## src/rtl/ram_arbiter.sv

```systemverilog
// Two-port round-robin front end for a single-port registered-read RAM.
// It serves one access at a time: IDLE accepts a request, ACCESS drives the RAM, and RESP captures read data.
`timescale 1ns/1ps
module ram_arbiter #(
  parameter int ADDR_W = 12,
  parameter int DATA_W = 4
) (
  input  logic                clk_i,
  input  logic                rst_ni,
  input  logic [1:0]          req_i,
  input  logic [1:0]          we_i,
  input  logic [2*ADDR_W-1:0] addr_i,
  input  logic [2*DATA_W-1:0] wdata_i,
  output logic [1:0]          gnt_o,
  output logic [1:0]          rvalid_o,
  output logic [DATA_W-1:0]   rdata_o,
  output logic                ram_wen_o,
  output logic                ram_ren_o,
  output logic [DATA_W-1:0]   ram_din_o,
  output logic [ADDR_W-1:0]   ram_addr_o,
  input  logic [DATA_W-1:0]   ram_dout_i
);

  typedef enum logic [1:0] {IDLE, ACCESS, RESP} state_t;

  state_t              state_reg;
  logic                rr_ptr_reg;
  logic                win_reg;
  logic                we_reg;
  logic                sel_next;
  logic [ADDR_W-1:0]   addr_port [2];
  logic [DATA_W-1:0]   wdata_port [2];

  for (genvar gi = 0; gi < 2; gi++) begin : g_unpack
    assign addr_port[gi]  = addr_i[gi*ADDR_W +: ADDR_W];
    assign wdata_port[gi] = wdata_i[gi*DATA_W +: DATA_W];
  end

  // A lone requester wins outright; on contention the round-robin pointer decides.
  always_comb begin
    sel_next = rr_ptr_reg;
    if (req_i == 2'b01)
      sel_next = 1'b0;
    else if (req_i == 2'b10)
      sel_next = 1'b1;
  end

  // The RAM address and data outputs also serve as the latched request registers.
  always_ff @(posedge clk_i or negedge rst_ni) begin
    if (!rst_ni) begin
      state_reg  <= IDLE;
      rr_ptr_reg <= 1'b0;
      win_reg    <= 1'b0;
      we_reg     <= 1'b0;
      gnt_o      <= 2'b00;
      rvalid_o   <= 2'b00;
      rdata_o    <= '0;
      ram_wen_o  <= 1'b0;
      ram_ren_o  <= 1'b0;
      ram_din_o  <= '0;
      ram_addr_o <= '0;
    end else begin
      gnt_o    <= 2'b00;
      rvalid_o <= 2'b00;
      case (state_reg)
        IDLE: begin
          if (|req_i) begin
            win_reg    <= sel_next;
            we_reg     <= we_i[sel_next];
            ram_addr_o <= addr_port[sel_next];
            ram_din_o  <= wdata_port[sel_next];
            ram_wen_o  <= we_i[sel_next];
            ram_ren_o  <= ~we_i[sel_next];
            gnt_o      <= sel_next ? 2'b10 : 2'b01;
            state_reg  <= ACCESS;
          end
        end
        ACCESS: begin
          ram_wen_o  <= 1'b0;
          ram_ren_o  <= 1'b0;
          rr_ptr_reg <= ~win_reg;
          state_reg  <= we_reg ? IDLE : RESP;
        end
        RESP: begin
          rdata_o           <= ram_dout_i;
          rvalid_o[win_reg] <= 1'b1;
          state_reg         <= IDLE;
        end
        default: state_reg <= IDLE;
      endcase
    end
  end

endmodule

```

## config.mk

```make
export PLATFORM = asap7
export DESIGN_NAME = ram_arbiter
export DESIGN_NICKNAME = d
export VERILOG_FILES = /design/src/rtl/ram_arbiter.sv
export SDC_FILE = /design/constraint.sdc
export NUM_CORES = 1
export LEC_CHECK = 0
export BUFFER_PORTS_ARGS = -buffer_cell BUFx2_ASAP7_75t_R
export CAP_MARGIN = 20
export CORE_UTILIZATION = 45
export CORNER = BC
export CTS_CLUSTER_SIZE = 20
export DETAILED_ROUTE_END_ITERATION = 10
export PLACE_DENSITY = 0.74
export SLEW_MARGIN = 20
export SYNTH_ARGS = -nofsm -noshare
export SYNTH_HDL_FRONTEND = slang
export SYNTH_SLANG_ARGS = --single-unit
```

## constraint.sdc

```tcl
# times in ps, capacitances in fF
create_clock -name clk_i -period 198 [get_ports clk_i]
set_input_delay 19.8 -clock clk_i [delete_from_list [all_inputs] [get_ports clk_i]]
set_output_delay 19.8 -clock clk_i [all_outputs]
set_load 1 [all_outputs]
```

---- After elaboration in Yosys (flattened, before gate mapping) ----
Cells that the tools add are included.
storage, ports and cells
  register bits ........................... 31
  ROM bits ................................ 0
  memories ................................ 0
  bits in writable memories ............... 0
  bits of input ports ..................... 42
  output and inout port bits .............. 26
  logic and storage cells ................. 52
  bits in latches ......................... 0
operators by class
  shifts and indexed selects .............. 0
  add/sub/neg operators ................... 0
  multiplexer cells ....................... 23
  bitwise operators ....................... 3
  reductions and logical operators ........ 6
  $mul .................................... 0
  div/mod/pow operators ................... 0
  magnitude comparators ................... 4
  equality and inequality tests ........... 5
operators by type and width
  kind                  count
  $mux W12              3
  $mux W2               6
  $mux W4               3
  $mux W1               7
  $eq A2 B1 Y1 const B  2
  $eq A2 B2 Y1 const B  2
  $lt A1 B2 Y1 const B  2
  $pmux W1 S2           2
  $pmux W2 S2           1
  $reduce_and A2 Y1     2
  $ge A2 B2 Y1 const B  1
  $logic_not A2 Y1      1
  $ne A2 B2 Y1 const B  1
  $not A1 Y1            2
  $not A1 Y2            1
  $reduce_bool A2 Y1    1
  $reduce_or A2 Y1      1
  $demux W1 S1          1
  $ge A1 B1 Y1 const B  1
  $logic_and A1 B1 Y1   1

---- Longest topological paths before layout ----
Gate-level depths: netlist (run 1).
  depth after elaboration ................. 8
  mapped depth ............................ 5
  depth with buffers taken out ............ 5

---- Worst setup path after synthesis (run 1) ----
OpenSTA, ideal clock, no wires.
  path kind ............................... register to register
  start point ............................. register state_reg[0]
  end point ............................... register ram_addr_o[10]
  path slack .............................. 44.4 ps
  cell stages (with the launch flop) ...... 6
  arrival ................................. 147.7 ps
  setup time .............................. 5.9 ps
  path buffers ............................ 1
  period minus slack after synthesis ...... 153.6 ps
  required time ........................... 192.1 ps
  path through ............................ DFFASRHQNx1 AND2x2 NAND2x2 BUFx6f OR3x1 OA211x2
on the way
  word-level cells in the longest chain between the ends .. 2
RTL lines
  element                      RTL line  source
  from (decl)                  26        state_t state_reg;
  from (signal assigned)       82        state_reg <= we_reg ? IDLE : RESP;
  $logic_not A2 Y1             65        case (state_reg)
  $reduce_and A2 Y1 (no line)  n/a
  to (signal assigned)         70        ram_addr_o <= addr_port[sel_next];
  to (decl)                    20        output logic [ADDR_W-1:0] ram_addr_o,
No other way between the ends.
A chain may end at the register's enable or synchronous reset.

---- Worst setup path in the final report (run 1) ----
  start point ............................. register state_reg[1]
  end point ............................... register win_reg
on the way
  word-level cells in the longest chain between the ends .. 2
RTL lines
  element                      RTL line  source
  $logic_not A2 Y1             65
  $reduce_and A2 Y1 (no line)  n/a
  to (signal assigned)         68        win_reg <= sel_next;
  to (decl)                    28        logic win_reg;
No other way between the ends.

==> results of run 1 <==
## cells in the final DEF, fill, tap and decap left out, types with 4 or more instances in the layout
cell type | Yosys | layout
AND2x2 | 5 | 5
AO21x1 | 8 | 8
BUFx2 | 1 | 77
DFFASRHQNx1 | 31 | 31
INVx1 | 30 | 30
NOR2x1 | 6 | 6
OA211x2 | 17 | 17
OR3x1 | 29 | 29
OR3x4 | 4 | 4
TIEHIx1 | 1 | 31
## how the worst max path moves through the flow
stage,depth (start not counted),endpoint,start
finish,5,win_reg,state_reg[1]
global placement,5,win_reg,state_reg[1]
detailed placement,5,win_reg,state_reg[1]
floorplan,5,ram_addr_o[10],state_reg[0]
CTS,5,win_reg,state_reg[1]
global route,5,win_reg,state_reg[0]
## final cells by class
class | instances | share of cell area [%]
inverter | 33 | 4.89
multi-input combinational | 81 | 26.4
timing repair buffer | 75 | 18.3
tap | 50 | 4.79
sequential | 31 | 38.6
clock buffer | 7 | 2.54
tie | 31 | 4.46
## power by group through the flow
stage	Clock, mW	Combinational, mW	Sequential, mW
after global placement	0	0.633	0.456
after CTS	0.169	0.641	0.450
final	0.168	0.639	0.450
after detailed placement	0	0.636	0.457
after global routing	0.177	0.668	0.455
after floorplan	0	0.498	0.458
## metrics by stage
stage	instance area [um2]	total power, mW	hold WS, ps	setup slack, ps
6_report	30.4	1.26	5.47	18.8
3_3_place_gp	29.3	1.09	34.6	24.0
3_5_place_dp	29.3	1.09	35.0	21.4
4_1_cts	30.4	1.26	5.09	19.9
5_1_grt	30.4	1.30	3.23	12.0
2_1_floorplan	23.5	0.956	2.90	44.4
## cell families after synthesis
logic type / after synthesis / synth area share (%)
other cells: 1 / 0.197
flops: 31 / 52.9
simple gates: 51 / 21.2
buf+inv: 40 / 10.7
fa+ha+maj: 2 / 1.25
compound gates: 28 / 13.7
## worst max-delay path: cells and delay by family (launching register included)
kind                   cells  cell delay [ps]
AOI/OAI and AO/OA          1                9
buffers and inverters      1               37
and+or+nand+nor            3               75
DFF                        1               45
## routing by layer
layer  up-vias  track usage (%)
M7           -                0
M6           0                0
M5           0             5.29
M4          52             3.13
M3         131             13.9
M2         939             15.0
M1         680                -
==> out/qor.csv, run 1 <==
stage,metric,value,unit
outcome,outcome,"complete, no violations",
cts,post-CTS setup buffers,0,
drt,DR vias,1802,
cts,hold buffer count at cts,5,
synth,async set-reset flop share out of synthesis,100,%
setup_path,RR Startpoint,state_reg[1],
synth,most common cell in the synthesized netlist,DFFASRHQNx1,
power,NetSw,0.433,mW
cells_and_area,FF/Latch Area,11.8,um2
drt,M3 WL,210,um
drt,M2 wire length,169,um
die,row cnt,25,
cells_and_area,ratio of cells with drive above 1 in the final layout,45.7,%
setup_path,critical path required time,224,ps
synth,Commonest cells post-synth,"DFFASRHQNx1, INVx1, OR3x1",
drt,final routed DRC violation total,0,
run,total of max-cap violations,0,
power,Sequential Power Share,35.8,%
setup_path,Worst Reg2Reg Path Length in Cells,5,
sta,"Hold Violations, Final",0,
drt,drt wl/cell,1.56,um
setup_path,WP data arrival,205,ps
cells_and_area,largest register by flop count,ram_addr_o,
synth,cell area after synthesis,22.2,um2
cells_and_area,Final nets,300,
cts,Inserted Clock Buffers,5,
setup_path,critical path type,flop to flop,
drt,vias per cell,5.85,
setup_path,end of the worst register-to-register path,win_reg,
synth,leading post-synthesis cells by cell area,"DFFASRHQNx1, OR3x1, OA211x2",
grt,largest net degree at the start of global routing,32,
cells_and_area,max reg flops,12,
cts,CTS tree,done,
cts,Longest Clk Path Bufs,2,
sta,Pins Over Slew Limit,0,
setup_path,CP max stage cell,DFFASRHQNx1,
cells_and_area,P&R area growth vs syn,37.0,%
sta,Max Freq,5580,MHz
synth,syn_area_per_cell,0.145,um2
cells_and_area,post-layout util,64.7,%
placement,placed cells,296,
sta,Max-slew headroom,67.7,%
sta,Tightest Pin Transition,103,ps
placement,GP Congestion,0.502,
die,Die Height,9.02,um
grt,GRT Total Usage,7.52,%
die,# IOs,68,
synth,number of synthesized register bits,31,
cells_and_area,Ant. Diodes,0,
cts,Clock Sinks,31,
synth,Post-Syn Instances,153,
placement,Buffers on Ports,67,
synth,"Primary FF master, synth",DFFASRHQNx1,
grt,vias in the first global route,1771,
cts,H-tree depth,2,
setup_path,CP cell instances,"AND2x2, NAND2x2, INVx2, AND2x2, AOI21x1",
grt,first-pass GRT wire length,750,um
hold_path,Hold Path Stages,3,
hold_path,Worst Hold Endpoint,rdata_o[2],
cts,clk root buf,BUFx2,
cts,clk slew on worst S/H paths,22,ps
setup_path,CP max stage delay,45,ps
hold_path,Hold WC Path Type,input port to flop,
drt,WL final,479,um
die,Initial Util,47.2,%
die,die area,81.4,um2
sta,unrepaired setup endpoints after global routing,no,
sta,TNS Setup,0,ps
power,combinational power share,50.8,%
hold_path,hold_sp,ram_dout_i[2],
drt,DR iter-0 viols,24,
setup_path,cell mode on critical path,AND2x2,
sta,final-report setup violation count,0,
setup_path,crit start category,flop,
setup_path,critical path peak fanout,22,
sta,Final Cycle Share,90.5,%
cts,post-cts sizing count,0,
sta,Period minus WS final,179,ps
synth,"Seq/Total Area, Yosys",52.9,%
power,power per cell area,41300,mW/mm2
power,switch share,34.4,%
placement,DP HPWL,352,um
setup_path,slack of the worst reg-to-reg path,19,ps
drt,routed length on M4,45,um
power,Worst VDD drop,7.37,mV
synth,post-synth cell types,22,
sta,Clock Skew,3.77,ps
power,Int Pwr,0.824,mW
synth,Synth area leader,DFFASRHQNx1,
die,Core Box Area,47.0,um2
synth,Synthesis Warnings,1,
cells_and_area,Largest regs,"ram_addr_o (12), ram_din_o (4), rdata_o (4)",
drt,antenna-violating nets left,0,
drt,DR top layer,M5,
cells_and_area,Multi-input gate area,8.03,um2
grt,grt total ovfl,0,
die,Die W,9.02,um
setup_path,CP endpoint kind,flop,
drt,length of the first detailed-routing pass in iterations,3,
cells_and_area,Finished Layout Cells,308,
cells_and_area,fillers,282,
cts,Clock Latency Late Sink,37,ps
power,clock share of power,13.4,%
power,Static Leak,14.8,nW
synth,share of the synthesized area in the top cell type,52.9,%
Power figures use the tool's default switching activity.
==> run 2: changes to the inputs <==
- clock period: 198 -> 200 ps (I/O delays scaled with it)
==> run 2 against run 1 <==
Die area unchanged. Clock power decreased by 4%. Setup slack is essentially flat. Sequential share of layout area about the same. Clock skew down 0.92 ps. Count of clock-buffer cells in the layout increased by 1. Maximum frequency shrank 1.1%. Final cell count up 0.32%. Total power shrank 1.4%. First-iteration DRC count rose by 67%. Critical path type unchanged. Largest cell class unchanged. Highest routed layer unchanged.
==> out/qor.csv, run 2 (synthesis gave the netlist of run 1 again) <==
stage,metric,value,unit,change
die,Die Height,9.02,um,unchanged
cts,H-tree depth,2,,unchanged
grt,largest net degree at the start of global routing,32,,unchanged
sta,Final WS setup,18.9,ps,+0.0396 ps
hold_path,hold_sp,ram_dout_i[3],,
cells_and_area,largest register by flop count,ram_addr_o,,
die,Core Box Area,47.0,um2,unchanged
die,# IOs,68,,unchanged
drt,WL final,471,um,-1.7%
cts,clk root buf,BUFx2,,
sta,Period minus WS final,181,ps,+1.96 ps
cts,post-CTS setup buffers,0,,unchanged
grt,grt total ovfl,0,,unchanged
cts,CTS tree,done,,
cells_and_area,Largest regs,"ram_addr_o (12), ram_din_o (4), rdata_o (4)",,
cells_and_area,most frequent cells in the layout,"BUFx2, DFFASRHQNx1, TIEHIx1, INVx1, OR3x1",,
sta,Tightest Pin Transition,102,ps,-1.28 ps
cells_and_area,Final nets,300,,unchanged
drt,length of the first detailed-routing pass in iterations,3,,unchanged
cells_and_area,Ant. Diodes,0,,unchanged
cts,Clock Sinks,31,,unchanged
cells_and_area,FF/Latch Area,11.8,um2,unchanged
drt,drt wl/cell,1.52,um,-2.0%
run,total of max-cap violations,0,,unchanged
power,Worst VDD drop,8.86,mV,+20%
setup_path,critical path type,flop to flop,,
sta,hold slack,6.00,ps,+0.527 ps
setup_path,RR Startpoint,state_reg[0],,
cells_and_area,Multi-input gate area,8.03,um2,unchanged
setup_path,critical path launch point,state_reg[0],,
power,Static Leak,14.7,nW,-0.22%
drt,antenna-violating nets left,0,,unchanged
placement,DP HPWL,360,um,+2.2%
sta,Max-slew headroom,68.1,%,+0.40 points
cts,clk slew on worst S/H paths,22,ps,about the same
drt,DR iter-0 viols,40,,+67%
placement,Buffers on Ports,67,,unchanged
die,Die W,9.02,um,unchanged
cts,Clock Latency Late Sink,36,ps,about the same
sta,Max Freq,5520,MHz,-1.1%
sta,TNS Setup,0,ps,unchanged
grt,vias in the first global route,1703,,-3.8%
placement,pre-CTS setup slack,21.2,ps,-0.162 ps
cts,Inserted Clock Buffers,5,,unchanged
die,Initial Util,47.2,%,unchanged
setup_path,crit start category,flop,,
cts,hold buffer count at cts,5,,unchanged
grt,M4 Use GR,3.07,%,-0.052 points
outcome,outcome,"complete, no violations",,
sta,unrepaired setup endpoints after global routing,no,,
sta,final-report setup violation count,0,,unchanged
cts,Longest Clk Path Bufs,2,,unchanged
cells_and_area,max reg flops,12,,unchanged
power,power per cell area,40700,mW/mm2,-1.5%
grt,M2 Track Usage GR,15.3,%,+0.22 points
setup_path,WP data arrival,205,ps,about the same
setup_path,critical path required time,224,ps,about the same
placement,GP Congestion,0.503,,about the same
setup_path,critical path peak fanout,22,,unchanged
hold_path,Hold WC Path Type,input port to flop,,
cells_and_area,fillers,277,,-1.8%
grt,GRT Total Usage,7.42,%,-0.099 points
drt,final routed DRC violation total,0,,unchanged
grt,first-pass GRT wire length,738,um,-1.6%
die,die area,81.4,um2,unchanged
sta,Final Cycle Share,90.6,%,about the same
cts,post-cts sizing count,0,,unchanged
cells_and_area,P&R area growth vs syn,37.1,%,about the same
die,row cnt,25,,unchanged
drt,DR vias,1778,,-1.3%
sta,"Hold Violations, Final",0,,unchanged
sta,Clock Skew,2.86,ps,-0.917 ps
sta,Pins Over Slew Limit,0,,unchanged
setup_path,CP endpoint kind,flop,,
grt,M3 Use GR,13.4,%,-0.48 points
grt,Top Usage Layer GRT,M2,,
cells_and_area,"commonest non-fill, non-tap cell in the layout",BUFx2,,
cells_and_area,ratio of cells with drive above 1 in the final layout,45.9,%,+0.21 points
drt,vias per cell,5.75,,-1.7%
==> run 2: area by class of cell <==
cell class                      instances  share of cell area (%)
Tie cell                               31                    4.45
Sequential cell                        31                    38.6
Timing Repair Buffer                   75                    18.3
Inverter                               33                    4.89
Multi-Input combinational cell         81                    26.4
Tap cell                               50                    4.79
Clock buffer                            8                    2.59
==> run 2: critical path, cell delays in order (launching register included) <==
cell,delay (ps)
DFFASRHQNx1,46
AND2x2,20
NAND2x2,28
INVx2,36
AND2x2,27
AOI21x1,10
==> run 2: stage by stage <==
stage / total power [mW] / area, um2 / instances / util [%]
floorplan: 0.947 / 23.5 / 183 / -
global placement: 1.08 / 29.3 / 296 / 62.3
detailed placement: 1.08 / 29.3 / 296 / 62.3
CTS: 1.24 / 30.4 / 309 / 64.7
global route: 1.28 / 30.4 / 309 / 64.7
finish: 1.24 / 30.4 / 309 / 64.7
==> run 2: power by group <==
group	internal (mW)	leakage (nW)	switching, mW	total (mW)
Sequential	0.395	3.64	0.0518	0.447
Clock	0.0846	0.565	0.0760	0.161
Combinational	0.331	10.5	0.301	0.632
Total	0.811	14.7	0.428	1.24
==> run 2: path summary, 6_finish.rpt <==
path	cells after the start	end	slack, ps
setup / recovery	5	win_reg	19
hold / removal	3	rdata_o[3]	6
setup reg to reg	5	win_reg	19
hold reg to reg	1	ram_ren_o	40
max in group asynchronous	2	ram_addr_o[2]	169
min in group asynchronous	2	ram_addr_o[5]	7
==> run 2: per-layer routing <==
layer  vias to the layer above  wire length (um)
M4                          48                52
M6                           0                 0
M3                         128               207
M5                           0                47
M1                         681                 -
M2                         921               163
M7                           -                 0
==> run 3: changes to the inputs <==
- CELL_PAD_IN_SITES_DETAIL_PLACEMENT: default -> 0
- CELL_PAD_IN_SITES_GLOBAL_PLACEMENT: default -> 1
- CORE_UTILIZATION: 45 -> 38
- PLACE_DENSITY: 0.74 -> 0.8
==> run 3 against run 2 <==
Total power decreased by 0.44%. Count of clock-buffer cells in the layout decreased by 1. Sequential share of layout area is 0.092 points lower.
==> out/qor.csv, run 3 (synthesis gave the netlist of run 1 again) <==
stage,metric,value,unit,change
die,Die Height,9.64,um,+6.9%
drt,vias per cell,5.70,,-1.0%
setup_path,crit start category,flop,,
drt,WL final,471,um,unchanged
cts,H-tree depth,2,,unchanged
placement,Buffers on Ports,67,,unchanged
drt,drt wl/cell,1.50,um,-1.3%
grt,GRT Total Usage,6.50,%,-0.92 points
sta,Final Cycle Share,89.5,%,-1.0 points
hold_path,Hold Path Stages,3,,unchanged
grt,vias in the first global route,1715,,+0.70%
outcome,outcome,"complete, no violations",,
sta,TNS Setup,0,ps,unchanged
die,row cnt,28,,+12%
setup_path,critical path type,flop to flop,,
drt,antenna-violating nets left,0,,unchanged
sta,Final WS setup,20.9,ps,+2.04 ps
cts,Clock Latency Late Sink,36,ps,about the same
power,Worst VDD drop,7.92,mV,-11%
cells_and_area,Multi-input gate area,8.03,um2,unchanged
setup_path,critical path peak fanout,22,,unchanged
cells_and_area,FF/Latch Area,11.8,um2,unchanged
die,Core Box Area,57.6,um2,+22%
setup_path,WP data arrival,204,ps,about the same
cts,Longest Clk Path Bufs,2,,unchanged
cells_and_area,most frequent cells in the layout,"BUFx2, DFFASRHQNx1, TIEHIx1, INVx1, OR3x1",,
drt,M2 wire length,178,um,+9.2%
cts,post-cts sizing count,0,,unchanged
cts,clk root buf,BUFx2,,
drt,final routed DRC violation total,0,,unchanged
drt,DR iter-0 viols,50,,+25%
setup_path,critical path required time,225,ps,about the same
power,power per cell area,40400,mW/mm2,-0.68%
die,# IOs,68,,unchanged
drt,routed length on M4,56,um,+7.7%
cells_and_area,Final nets,299,,-0.33%
cells_and_area,P&R area growth vs syn,37.4,%,
cells_and_area,Ant. Diodes,0,,unchanged
placement,pre-CTS setup slack,24.9,ps,+3.73 ps
sta,Clock Skew,2.44,ps,-0.414 ps
die,Initial Util,38.6,%,-8.6 points
sta,Tightest Pin Transition,101,ps,-0.759 ps
power,Static Leak,14.7,nW,-0.51%
cts,Inserted Clock Buffers,5,,unchanged
hold_path,Worst Hold Endpoint,rdata_o[2],,
cells_and_area,post-layout util,53.0,%,-12 points
grt,grt total ovfl,0,,unchanged
cells_and_area,Largest regs,"ram_addr_o (12), ram_din_o (4), rdata_o (4)",,
setup_path,critical path launch point,state_reg[0],,
cts,clk slew on worst S/H paths,21,ps,about the same
setup_path,slack of the worst reg-to-reg path,21,ps,+2 ps
sta,"Hold Violations, Final",0,,unchanged
drt,M3 WL,200,um,-3.4%
run,total of max-cap violations,0,,unchanged
cts,CTS tree,done,,
sta,hold slack,5.22,ps,-0.773 ps
cells_and_area,max reg flops,12,,unchanged
setup_path,CP endpoint kind,flop,,
cells_and_area,fillers,363,,+31%
sta,Max-slew headroom,68.4,%,+0.24 points
placement,DP HPWL,359,um,-0.19%
grt,largest net degree at the start of global routing,32,,unchanged
cells_and_area,largest register by flop count,ram_addr_o,,
drt,DR vias,1783,,+0.28%
sta,unrepaired setup endpoints after global routing,no,,
cells_and_area,"commonest non-fill, non-tap cell in the layout",BUFx2,,
hold_path,Hold WC Path Type,input port to flop,,
cts,Clock Sinks,31,,unchanged
setup_path,end of the worst register-to-register path,win_reg,,
power,total power,1.23,mW,-0.44%
setup_path,RR Startpoint,state_reg[0],,
die,Die W,9.64,um,+6.9%
drt,length of the first detailed-routing pass in iterations,4,,+1
placement,GP Congestion,0.510,,+1.5%
sta,Pins Over Slew Limit,0,,unchanged
cells_and_area,ratio of cells with drive above 1 in the final layout,45.5,%,-0.42 points
hold_path,hold_sp,ram_dout_i[2],,
sta,Max Freq,5580,MHz,+1.1%
setup_path,Worst Reg2Reg Path Length in Cells,5,,unchanged
grt,first-pass GRT wire length,741,um,+0.41%
sta,final-report setup violation count,0,,unchanged
sta,Period minus WS final,179,ps,-2.04 ps
die,die area,93.0,um2,+14%
## run 3: stage by stage
stage / cell area (um2) / cells
2_1_floorplan: 23.5 / 183
3_3_place_gp: 29.4 / 301
3_5_place_dp: 29.4 / 301
4_1_cts: 30.5 / 313
5_1_grt: 30.5 / 313
6_report: 30.5 / 313
## run 3: how the worst max path moves through the flow
stage	cells past startpoint	endpoint	slack (ps)
3_5_place_dp	5	win_reg	25
3_3_place_gp	5	win_reg	26
2_1_floorplan	5	ram_addr_o[10]	46
4_1_cts	5	win_reg	23
6_report	5	win_reg	21
5_1_grt	5	win_reg	13
## run 3: critical path, stage by stage, from the launching register on
cell	delay [ps]
DFFASRHQNx1	55
AND2x2	23
NAND2x2	19
INVx2	30
AND2x2	27
AOI21x1	9
## run 3: per-layer routing
| metal | vias to the layer above | share of wire [%] | global-route usage [%] |
|---|---|---|---|
| M2 | 933 | 38 | 14.7 |
| M3 | 130 | 42 | 11.1 |
| M7 | - | 0 | 0 |
| M4 | 42 | 12 | 3.17 |
| M6 | 0 | 0 | 0 |
| M5 | 0 | 7.4 | 3.41 |
| M1 | 678 | - | - |
## run 3: power by group
part | internal [mW] | switching (mW)
logic | 0.327 | 0.289
registers | 0.395 | 0.0573
clock network | 0.0895 | 0.0760
total | 0.811 | 0.423
## run 3: layout make-up
type / instances / share of cell area, %
clock buffers: 7 / 2.53
inverters: 33 / 4.87
multi-input cells: 81 / 26.3
flip-flops and latches: 31 / 38.5
well taps: 56 / 5.35
tie cells: 31 / 4.44
repair buffers: 74 / 18.0
## run 3: what timing repair did
action,4_1_cts,5_1_grt
hold endpoints to repair,10,0
endpoints found under the setup margin,0,0
hold buffers,5,0
setup buffers,0,0
